[config.mk]
export PLATFORM = ihp-sg13g2
export DESIGN_NAME = uart_tx_shift_reg
export DESIGN_NICKNAME = d
export VERILOG_FILES = /design/src/rtl/uart_tx_shift_reg.sv
export SDC_FILE = /design/constraint.sdc
export NUM_CORES = 1
export LEC_CHECK = 0
export ABC_AREA = 1
export BUFFER_PORTS_ARGS = -buffer_cell sg13g2_buf_4
export CAP_MARGIN = 25
export CELL_PAD_IN_SITES_DETAIL_PLACEMENT = 1
export CELL_PAD_IN_SITES_GLOBAL_PLACEMENT = 2
export CORE_AREA = 25 25 88 91
export DETAILED_ROUTE_END_ITERATION = 8
export DIE_AREA = 0 0 113 116
export PLACE_DENSITY = 0.65
export SYNTH_ARGS = -nofsm -noshare
export SYNTH_HDL_FRONTEND = slang
export SYNTH_SLANG_ARGS = --single-unit
[constraint.sdc]
create_clock -name clk -period 1.3 [get_ports clk]
set_clock_uncertainty 0.1 [all_clocks]
set_input_delay 0.13 -clock clk [delete_from_list [all_inputs] [get_ports clk]]
set_output_delay 0.13 -clock clk [all_outputs]
set_load 0.05 [all_outputs]
[src/rtl/uart_tx_shift_reg.sv]
// UART transmit output shift register.
// Captures a data word on load, frames it as start bit, data (LSB first) and stop bit, and
// moves the serial line on by one bit per shift. Baud timing and bit counting belong to the
// enclosing transmitter.
// Optional build macro UART_TX_SHIFT_REG_STATUS_EN adds the bits_left and idle status outputs.
module uart_tx_shift_reg #(
  parameter int unsigned DAT_WIDTH = 8
) (
  input  logic                                 clk,
  input  logic                                 rst,
  input  logic                                 load,
  input  logic                                 shift,
  input  logic [DAT_WIDTH-1:0]                 data,
`ifdef UART_TX_SHIFT_REG_STATUS_EN
  output logic [$clog2(DAT_WIDTH+3)-1:0]       bits_left,
  output logic                                 idle,
`endif
  output logic                                 uart_tx
);

  localparam int unsigned FrameW = DAT_WIDTH + 2;

  logic [FrameW-1:0] frame_q, frame_d;

  // Next frame: load beats shift; a shift refills from the top with idle-high ones.
  always_comb begin
    frame_d = frame_q;
    if (load) begin
      frame_d = {1'b1, data, 1'b0};
    end else if (shift) begin
      frame_d = {1'b1, frame_q[FrameW-1:1]};
    end
  end

  // Frame register; reset forces the line idle-high at once.
  always_ff @(posedge clk or posedge rst) begin
    if (rst) begin
      frame_q <= '1;
    end else begin
      frame_q <= frame_d;
    end
  end

  // The line comes straight from the frame's low flop, so it cannot glitch.
  assign uart_tx = frame_q[0];

`ifdef UART_TX_SHIFT_REG_STATUS_EN
  localparam int unsigned BitsW = $clog2(DAT_WIDTH + 3);
  localparam logic [BitsW-1:0] BitsLoad = BitsW'(DAT_WIDTH + 2);
  localparam logic [BitsW-1:0] BitsOne  = BitsW'(1);

  logic [BitsW-1:0] bits_left_q, bits_left_d;

  // Remaining-bit count: reloads on load, counts shifts down and saturates at zero.
  always_comb begin
    bits_left_d = bits_left_q;
    if (load) begin
      bits_left_d = BitsLoad;
    end else if (shift && (bits_left_q != '0)) begin
      bits_left_d = bits_left_q - BitsOne;
    end
  end

  // Remaining-bit counter register.
  always_ff @(posedge clk or posedge rst) begin
    if (rst) begin
      bits_left_q <= '0;
    end else begin
      bits_left_q <= bits_left_d;
    end
  end

  assign bits_left = bits_left_q;
  assign idle      = (bits_left_q == '0);
`endif

endmodule

### Word-level counts from Yosys, hierarchy flattened

Cells that the tools add are included.

* register bits after elaboration: 10
* output and inout port bits: 1
* logic and storage cells: 4
* input bits: 12

* reduce and logical (&&, ||, !) cells: 1
* multiplexer cells: 2

Operator list (count)
* 2-to-1 mux 10 bit: 2
* nonzero test 2 bit: 1

### Logic depth before layout (Yosys ltp)

Gate-level depths: netlist of run 1.

* word-level depth: 2
* depth in mapped cells: 5
* depth with buffers taken out: 4

### Worst setup path before layout of run 1

OpenSTA, ideal clock, no wires.

* path type: input-to-reg
* start: input port shift
* end: register frame_q[7]
* arrival time: 0.431 ns
* data required time: 1.082 ns
* setup slack: 0.652 ns
* stages: 4
* setup time: 0.118 ns
* buffers on the path: 1
* cell sequence: buf_8 > nor2_2 > nand2_1 > nor2b_1

* word-level cells in the longest chain between the ends: 1

RTL lines
* start: declaration: RTL line 12 `input logic shift,`
* nonzero test 2 bit (no source line)
* end signal: assignment: RTL line 40 `frame_q <= frame_d;`
* end: declaration: RTL line 23 `logic [FrameW-1:0] frame_q, frame_d;`

Every way passes these cells.
A chain may end at the register's enable or synchronous reset.

### Worst setup path after layout of run 1

* start: register frame_q[0]
* end: output port uart_tx

RTL lines
* end: declaration: RTL line 18 `output logic uart_tx`

No word-level cell between the ends.

==> results of run 1 <==
==> power breakdown <==
part           total (mW)  switching (mW)  internal [mW]
registers           0.397         0.00515          0.392
clock network       0.110          0.0621         0.0482
logic              0.0729          0.0369         0.0360
==> path summary, 6_finish.rpt <==
path / end / slack, ns / cells past startpoint
max in group asynchronous: frame_q[3] / 0.75 / 3
setup / recovery: uart_tx / 0.55 / 2
hold reg to reg: frame_q[8] / 0.20 / 2
hold / removal: frame_q[0] / 0.05 / 2
setup reg to reg: frame_q[6] / 0.71 / 3
min in group asynchronous: frame_q[8] / 0.15 / 2
==> kinds of logic (layout without fill, tap and decap cells) <==
kind of cell           Yosys count  in the layout  share of synthesized area [%]
buffers and inverters           11             29                           11.3
AO/OA/AOI/OAI                    3              3                           3.15
flip-flops                       9              9                           51.1
AND/OR/NAND/NOR                 37             37                           34.5
==> metal layers <==
layer   up-vias  global-route usage [%]  wire [um]
Metal5        -                       0          0
Metal4        0                       0          0
Metal3        0                    2.83        655
Metal2      157                    5.91       1080
Metal1      223                       -          -
==> cell type report <==
type                            count  area, um2
Clock inverter                      1       5.44
Inverter                            9       50.8
Clock buffer                        3       27.2
Multi-Input combinational cell     40        325
Sequential cell                     9        441
Fill cell                         316       2950
Timing Repair Buffer               16        212
==> synth_stat cells, drive strengths merged <==
| cell type | n | area [um2] |
|---|---|---|
| nand3 | 7 | 63.5 |
| buf | 2 | 47.2 |
| dfrbpq | 9 | 441 |
| o21ai | 2 | 18.1 |
| a21oi | 1 | 9.07 |
| nand2b | 1 | 9.07 |
| nor2 | 2 | 18.1 |
| nor2b | 6 | 54.4 |
| nand2 | 21 | 152 |
| inv | 9 | 50.8 |
==> what timing repair did <==
item | in CTS | in global routing
hold endpoints to repair | 0 | 1
hold buffers | 0 | 1
gates resized for setup | 0 | 0
setup endpoints to repair | 0 | 0
==> per-stage QoR <==
stage          cell area, um2  util, %  std cells
2_1_floorplan             864        -         60
5_1_grt                  1060     26.5         78
3_5_place_dp             1010     25.2         73
3_3_place_gp             1010     25.2         73
4_1_cts                  1050     26.1         77
6_report                 1060     26.5         78
==> metrics.txt, run 1 <==
clock root buffer=sg13g2_buf_2; Critical Path Source=frame_q[0]; total chip power=0.580 mW; register ranked first by flip-flop count=frame_q; Crit path buffers/inverters=2; number of max-fanout violations in the final report=0; maximum root-to-sink buffer count=2; wire length of the first global-routing pass=2840 um; worst hold-check path type=input port to register; count of yosys warnings during synthesis=1; half-perimeter wire length after placement=1360 um; average vias per placed instance=4.87; most frequent standard cell in the layout excluding fill and tap cells=sg13g2_nand2_1; critical path launch point type=register; endpoint arrival time on the critical path=0.52 ns; CP max FO=2; total die area=13,100 um2; final-report max-slew violation count=0; total overflow reported by the global router=0; Crit path largest cell delay=0.18 ns; router iterations before antenna repair=3; Starting DRT DRC Count=15; IO Count=13; required time at the worst-slack endpoint=1.07 ns; sum of negative setup slack=0 ns; antenna violations before repair=0; WL final=1740 um; post-synthesis cell area=864 um2; clock sink count=9; Die Width=113 um; cell count after synthesis=60; setup repair after global routing missed its margin=no; cell with the biggest individual delay on the critical path=sg13g2_dfrbpq_1; type of element capturing the critical path=primary output; commonest non-fill, non-tap cells in the layout=sg13g2_nand2_1, sg13g2_buf_4, sg13g2_inv_1, sg13g2_dfrbpq_1, sg13g2_nand3_1; outcome=finished clean; critical-path cell list=inv_1, buf_4; hold path startpoint=shift; Max Cap Violations=0; Cell Rows=17; routability congestion estimate=0.464; fin nets=91; net count after synthesis=72; transition time at the pin with the least slew margin=0.181 ns; Avg Cell Area, Syn=14.4 um2; number of input and output port buffers inserted=12; top flop regs=frame_q x9; post-synth cell types=12; Final period util=57.7%; maximum number of pins on one net before global-route repair=9; Worst Slack Setup Final=0.550 ns; setup repair bufs after CTS=0; number of flip-flops in the largest register=9; area inside the core boundary=4010 um2; CTS tree=built; area overhead of the layout relative to synthesis=22.9%; Setup violations, final=0; routed length per instance=22.3 um; pre-CTS setup slack=0.531 ns; type of the worst setup path=register to primary output; cell class contributing the biggest share of worst-path delay=flip-flops; tapcell count=0; peak supply drop=5.84 mV; H-tree Lvls=1; tightest hold margin=0.0456 ns; routed vias=380; upper clock frequency limit=1.33 GHz; GRT Overall Usage=2.11%; number of diodes=0; time the worst path needs with I/O delays and setup=0.750 ns; Starting Density=21.5%; flip-flop and latch count after synthesis=9; Worst-Skew Late Latency=0.16 ns; number of global-route vias before repair=447; clock-pin slew on the worst setup and hold paths=0.05 ns; power density cells=547 nW/um2; Die Ht=116 um; hold violation total from the final report=0; DRC errors left=0; fraction of layout instances using a drive strength above 1=21.8%; RR Startpoint=frame_q[7]; TritonCTS Buffers=3; sequential area share after synthesis=51.1%; Max-slew headroom=92.8%; leakage power=180 nW; Antenna Violating Nets Remaining=0
No activity file was read; power rests on OpenSTA's default activity.
==> run 2, diff against run 1 <==
--- a/config.mk
+++ b/config.mk
@@ -5,7 +5,7 @@
 export SDC_FILE = /design/constraint.sdc
 export NUM_CORES = 1
 export LEC_CHECK = 0
-export ABC_AREA = 1
+export ABC_AREA = 0
 export BUFFER_PORTS_ARGS = -buffer_cell sg13g2_buf_4
 export CAP_MARGIN = 25
 export CELL_PAD_IN_SITES_DETAIL_PLACEMENT = 1
@@ -13,7 +13,7 @@
 export CORE_AREA = 25 25 88 91
 export DETAILED_ROUTE_END_ITERATION = 8
 export DIE_AREA = 0 0 113 116
-export PLACE_DENSITY = 0.65
+export PLACE_DENSITY = 0.6
 export SYNTH_ARGS = -nofsm -noshare
 export SYNTH_HDL_FRONTEND = slang
 export SYNTH_SLANG_ARGS = --single-unit
==> constraint.sdc (replaced) <==
create_clock -name clk -period 0.8 [get_ports clk]
set_clock_uncertainty 0.1 [all_clocks]
set_input_delay 0.08 -clock clk [delete_from_list [all_inputs] [get_ports clk]]
set_output_delay 0.08 -clock clk [all_outputs]
set_load 0.05 [all_outputs]
==> run 2 against run 1 <==
Compared with the run above: power rose by 71%; routed wire length decreased by 19%; sequential power is 68% higher; cell count decreased by 28%; die area did not move; critical path depth stayed put; area after synthesis decreased by 0.63%; largest power group unchanged; sequential share of layout area increased by 0.071 points; synthesized cell count down 35%; via count is 22% lower; clock power is 65% higher.
==> metrics.txt, run 2 <==
outcome=finished clean; WL final=1410 um; Critical Path Source=frame_q[0]; main area contributors after synthesis=sg13g2_dfrbpq_1, sg13g2_mux2_1, sg13g2_inv_1, sg13g2_buf_16, sg13g2_nand2b_1; Worst Slack Setup Final=0.115 ns; flip-flop and latch count after synthesis=9; Die Width=113 um; number of hold-repair buffers added at the cts stage=0; Crit path largest cell delay=0.19 ns; type of the worst setup path=register to primary output; wire length of the first global-routing pass=2200 um; portion of total power attributed to the clock network=18.3%; maximum number of pins on one net before global-route repair=9; leakage power=186 nW; sequential area share after synthesis=51.4%; post-synthesis cell area=858 um2; Worst-Skew Late Latency=0.16 ns; Cell Rows=17; endpoint arrival time on the critical path=0.50 ns; clock-pin slew on the worst setup and hold paths=0.06 ns; antenna violations before repair=0; number of diodes=0; Comb power frac=14.6%; most frequently used flop master after synthesis=sg13g2_dfrbpq_1; upper clock frequency limit=1.46 GHz; average vias per placed instance=5.30; critical path launch point type=register; top cell types by occurrence after synthesis=sg13g2_mux2_1, sg13g2_dfrbpq_1, sg13g2_inv_1, sg13g2_nand2b_1; share of synthesized cell area in and, or, nand and nor gates=3.17%; Crit path buffers/inverters=2; number of flip-flops in the largest register=9; GRT Overall Usage=1.64%; type of element capturing the critical path=primary output; commonest non-fill, non-tap cells in the layout=sg13g2_mux2_1, sg13g2_buf_4, sg13g2_inv_1; register ranked first by flip-flop count=frame_q; CP max FO=2; critical-path cell list=inv_1, buf_4; post-synth top area cell=sg13g2_dfrbpq_1; clock root buffer=sg13g2_buf_2; pre-CTS setup slack=0.0587 ns; cell class contributing the biggest share of worst-path delay=flip-flops; Worst path depth=2; Antenna Violating Nets Remaining=0; total overflow reported by the global router=0; routability congestion estimate=0.480; Die Ht=116 um; design internal power=0.828 mW; cell with the most instances after synthesis=sg13g2_mux2_1; Sw Pwr=0.163 mW; area inside the core boundary=4010 um2; half-perimeter wire length after placement=1160 um; post-synthesis compound-gate area fraction=1.06%; setup repair after global routing missed its margin=no; power density cells=935 nW/um2; cell with the biggest individual delay on the critical path=sg13g2_dfrbpq_1; number of input and output port buffers inserted=12; Avg Cell Area, Syn=22.0 um2; TritonCTS Buffers=3; number of global-route vias before repair=364; switching power share of the total=16.5%; total chip power=0.991 mW; Hold Path Depth=3; maximum root-to-sink buffer count=2; post-synth cell types=8; worst hold-check path type=input port to register; IO Count=13; sum of negative setup slack=0 ns; tapcell count=0; hold violation total from the final report=0; router iterations before antenna repair=3; count of yosys warnings during synthesis=1; XOR/XNOR Fraction of Synth Area=0%; Max Cap Violations=0; share of the synthesized area in the top cell type=51.4%; DRC errors left=0; clock sink count=9; required time at the worst-slack endpoint=0.62 ns; peak supply drop=1.79 mV; most frequent standard cell in the layout excluding fill and tap cells=sg13g2_mux2_1; routed vias=297; total of cells resized after clock tree synthesis=0; CTS tree=built; multiplexer area fraction after synthesis=31.7%; H-tree Lvls=1; Starting Density=21.4%; share of power burned in registers=67.1%; routed length per instance=25.2 um; combinational family with the most area after synthesis=multiplexers; number of max-fanout violations in the final report=0; top flop regs=frame_q x9; Starting DRT DRC Count=8; area overhead of the layout relative to synthesis=23.5%; cell count after synthesis=39; time the worst path needs with I/O delays and setup=0.685 ns; transition time at the pin with the least slew margin=0.165 ns; depth of the worst register-to-register path=2; final-report max-slew violation count=0; hold path startpoint=data[7]; setup repair bufs after CTS=0; net count after synthesis=51; total die area=13,100 um2; Max-slew headroom=93.4%; fin nets=69; Final period util=85.6%; fraction of layout instances using a drive strength above 1=30.4%; RR Startpoint=frame_q[3]; Setup violations, final=0
run 2: cell count changes in the layout (fill, tap and decap cells not counted), sizes merged, moves of 2 or more:
| cell | before | now |
|---|---|---|
| nor2 | 2 | 0 |
| nand2 | 21 | 0 |
| nand3 | 7 | 0 |
| mux2 | 0 | 15 |
| nor2b | 6 | 0 |
run 2: kinds of logic after synthesis:
| group | count (synthesis) |
|---|---|
| multiplexers | 15 |
| buffers and inverters | 11 |
| flip-flops | 9 |
| AND/OR/NAND/NOR | 3 |
| AO/OA/AOI/OAI | 1 |
run 2: worst paths after layout:
kind | end | slack (ns)
max | uart_tx | 0.12
min | frame_q[8] | 0.02
max reg2reg | frame_q[2] | 0.16
min reg2reg | frame_q[8] | 0.21
max in group asynchronous | frame_q[5] | 0.34
min in group asynchronous | frame_q[0] | 0.14
run 2: area by class of cell:
type                    count  area (um2)
repair buffers             15         229
fillers                   297        2950
clock inverters             1        5.44
multi-input cells          19         308
inverters                   9        49.0
flip-flops and latches      9         441
clock buffers               3        27.2
run 2: through the flow:
stage	hold slack (ns)	cell area (um2)	utilization, %	instances
floorplan	0.104	858	-	39
global placement	0.197	1030	25.6	52
detailed placement	0.194	1030	25.6	52
CTS	0.0237	1060	26.4	56
global route	0.0268	1060	26.4	56
finish	0.0229	1060	26.4	56
run 2: per-layer routing:
metal   vias up  wire [um]  track usage (%)
Metal2      133        650             3.20
Metal1      164          -                -
Metal5        -          0                0
Metal3        0        762             3.33
Metal4        0          0                0
run 2: power groups by stage:
stage / sequential, mW / clock [mW] / combinational [mW]
floorplan: 0.669 / 0 / 0.101
global route: 0.668 / 0.208 / 0.158
CTS: 0.666 / 0.185 / 0.148
detailed placement: 0.675 / 0 / 0.146
finish: 0.665 / 0.181 / 0.145
global placement: 0.677 / 0 / 0.146
run 2: worst min-delay path: cells and delay by family:
| family | cells | cell delay (ns) |
|---|---|---|
| compound gates | 1 | 0.04 |
| simple gates | 1 | 0.06 |
| buf+inv | 1 | 0.06 |
==> run 3, diff against run 2 <==
--- a/config.mk
+++ b/config.mk
@@ -13,7 +13,7 @@
 export CORE_AREA = 25 25 88 91
 export DETAILED_ROUTE_END_ITERATION = 8
 export DIE_AREA = 0 0 113 116
-export PLACE_DENSITY = 0.6
+export PLACE_DENSITY_LB_ADDON = 0.1
 export SYNTH_ARGS = -nofsm -noshare
 export SYNTH_HDL_FRONTEND = slang
 export SYNTH_SLANG_ARGS = --single-unit
==> run 3 against run 2 <==
Compared with the run above: worst setup slack improved by 0.0098 ns; first-iteration DRC count fell by 38%; hold slack improved by 0.013 ns; register-to-register slack barely moved; power fell by 0.82%; cell count did not move; routed wire length rose by 10%; via count fell by 4.0%; sequential power barely moved; combinational power barely moved; global-route usage rose by 0.13 points; critical endpoint unchanged; highest routed layer is now Metal4.
==> metrics.txt, run 3 (synthesis results as in run 2) <==
sum of negative setup slack=0 ns; Setup violations, final=0; wire length of the first global-routing pass=2380 um; GRT Overall Usage=1.78%; routed length per instance=27.9 um; switching power share of the total=16.0%; upper clock frequency limit=1.48 GHz; Cell Rows=17; TritonCTS Buffers=3; tapcell count=0; average vias per placed instance=5.09; most frequent standard cell in the layout excluding fill and tap cells=sg13g2_mux2_1; CTS tree=built; Starting Density=21.4%; clock root buffer=sg13g2_buf_2; time the worst path needs with I/O delays and setup=0.675 ns; required time at the worst-slack endpoint=0.62 ns; Metal4 wire length=14 um; portion of total power attributed to the clock network=17.6%; peak supply drop=2.88 mV; number of global-route vias before repair=368; number of flip-flops in the largest register=9; setup repair bufs after CTS=0; Final period util=84.4%; area overhead of the layout relative to synthesis=22.0%; Die Ht=116 um; Max Cap Violations=0; register ranked first by flip-flop count=frame_q; number of max-fanout violations in the final report=0; transition time at the pin with the least slew margin=0.117 ns; pre-CTS setup slack=0.0558 ns; area inside the core boundary=4010 um2; Metal3 routed wirelength=716 um; final-report max-slew violation count=0; hold violation total from the final report=0; Sw Pwr=0.157 mW; WL final=1560 um; clock sink count=9; router iterations before antenna repair=2; Worst-Skew Late Latency=0.15 ns; Starting DRT DRC Count=5; type of the worst setup path=register to primary output; maximum number of pins on one net before global-route repair=9; power density cells=939 nW/um2; total die area=13,100 um2; total overflow reported by the global router=0; Antenna Violating Nets Remaining=0; antenna violations before repair=0; total of cells resized after clock tree synthesis=0; maximum root-to-sink buffer count=2; fin nets=69; type of element capturing the critical path=primary output; Max-slew headroom=95.3%; outcome=finished clean; endpoint arrival time on the critical path=0.50 ns; reg-to-reg slack, setup=0.16 ns; leakage power=185 nW; number of hold-repair buffers added at the cts stage=0; routability congestion estimate=0.463; half-perimeter wire length after placement=1280 um; design internal power=0.825 mW; CP max FO=2; IO Count=13; top flop regs=frame_q x9; setup repair after global routing missed its margin=no; Comb power frac=14.6%; routed vias=285; commonest non-fill, non-tap cells in the layout=sg13g2_mux2_1, sg13g2_buf_4, sg13g2_inv_1; Metal2 WL=829 um; top routing layer in use=Metal4; fraction of layout instances using a drive strength above 1=32.1%; DRC errors left=0; Die Width=113 um; Worst Slack Setup Final=0.125 ns; critical path launch point type=register; worst hold-check path type=input port to asynchronous set/reset pin; share of power burned in registers=67.8%; number of diodes=0; number of input and output port buffers inserted=12; H-tree Lvls=1; clock-pin slew on the worst setup and hold paths=0.05 ns
## run 3: cell type report
| cell class | count | area [um2] |
|---|---|---|
| flip-flops and latches | 9 | 441 |
| multi-input cells | 19 | 308 |
| fillers | 300 | 2960 |
| clock buffers | 3 | 27.2 |
| repair buffers | 15 | 216 |
| inverters | 9 | 49.0 |
| clock inverters | 1 | 5.44 |
## run 3: final timing paths
kind / from / cells after the start / to
worst max-delay path: frame_q[0] / 2 / uart_tx
worst min-delay path: rst / 2 / frame_q[7]
worst max register to register: frame_q[8] / 2 / frame_q[7]
worst min register to register: frame_q[8] / 2 / frame_q[8]
max in group asynchronous: rst / 3 / frame_q[1]
min in group clk: data[7] / 3 / frame_q[8]
## run 3: per-layer routing
layer   track usage, %  vias up
Metal1               -      164
Metal2            4.01      119
Metal3            3.16        2
Metal4               0        0
Metal5               0        -
## run 3: worst max-delay path, cell delays in order (launching register included)
cell and delay [ns]:
sg13g2_dfrbpq_1 0.19, sg13g2_inv_1 0.04, sg13g2_buf_4 0.12
## run 3: stage by stage
stage	utilization (%)	area, um2	hold slack (ns)	instances	total power [mW]
2_1_floorplan	-	858	0.104	39	0.771
3_3_place_gp	25.3	1010	0.190	52	0.816
3_5_place_dp	25.3	1010	0.196	52	0.821
4_1_cts	26.1	1050	0.0312	56	0.996
5_1_grt	26.1	1050	0.0244	56	1.02
6_report	26.1	1050	0.0359	56	0.983
## run 3: power by group through the flow
stage                     Clock (mW)  Combinational (mW)  Sequential (mW)
after floorplan                    0               0.101            0.669
after global placement             0               0.141            0.675
after detailed placement           0               0.145            0.675
after CTS                      0.183               0.147            0.666
after global routing           0.199               0.156            0.670
final                          0.173               0.144            0.666
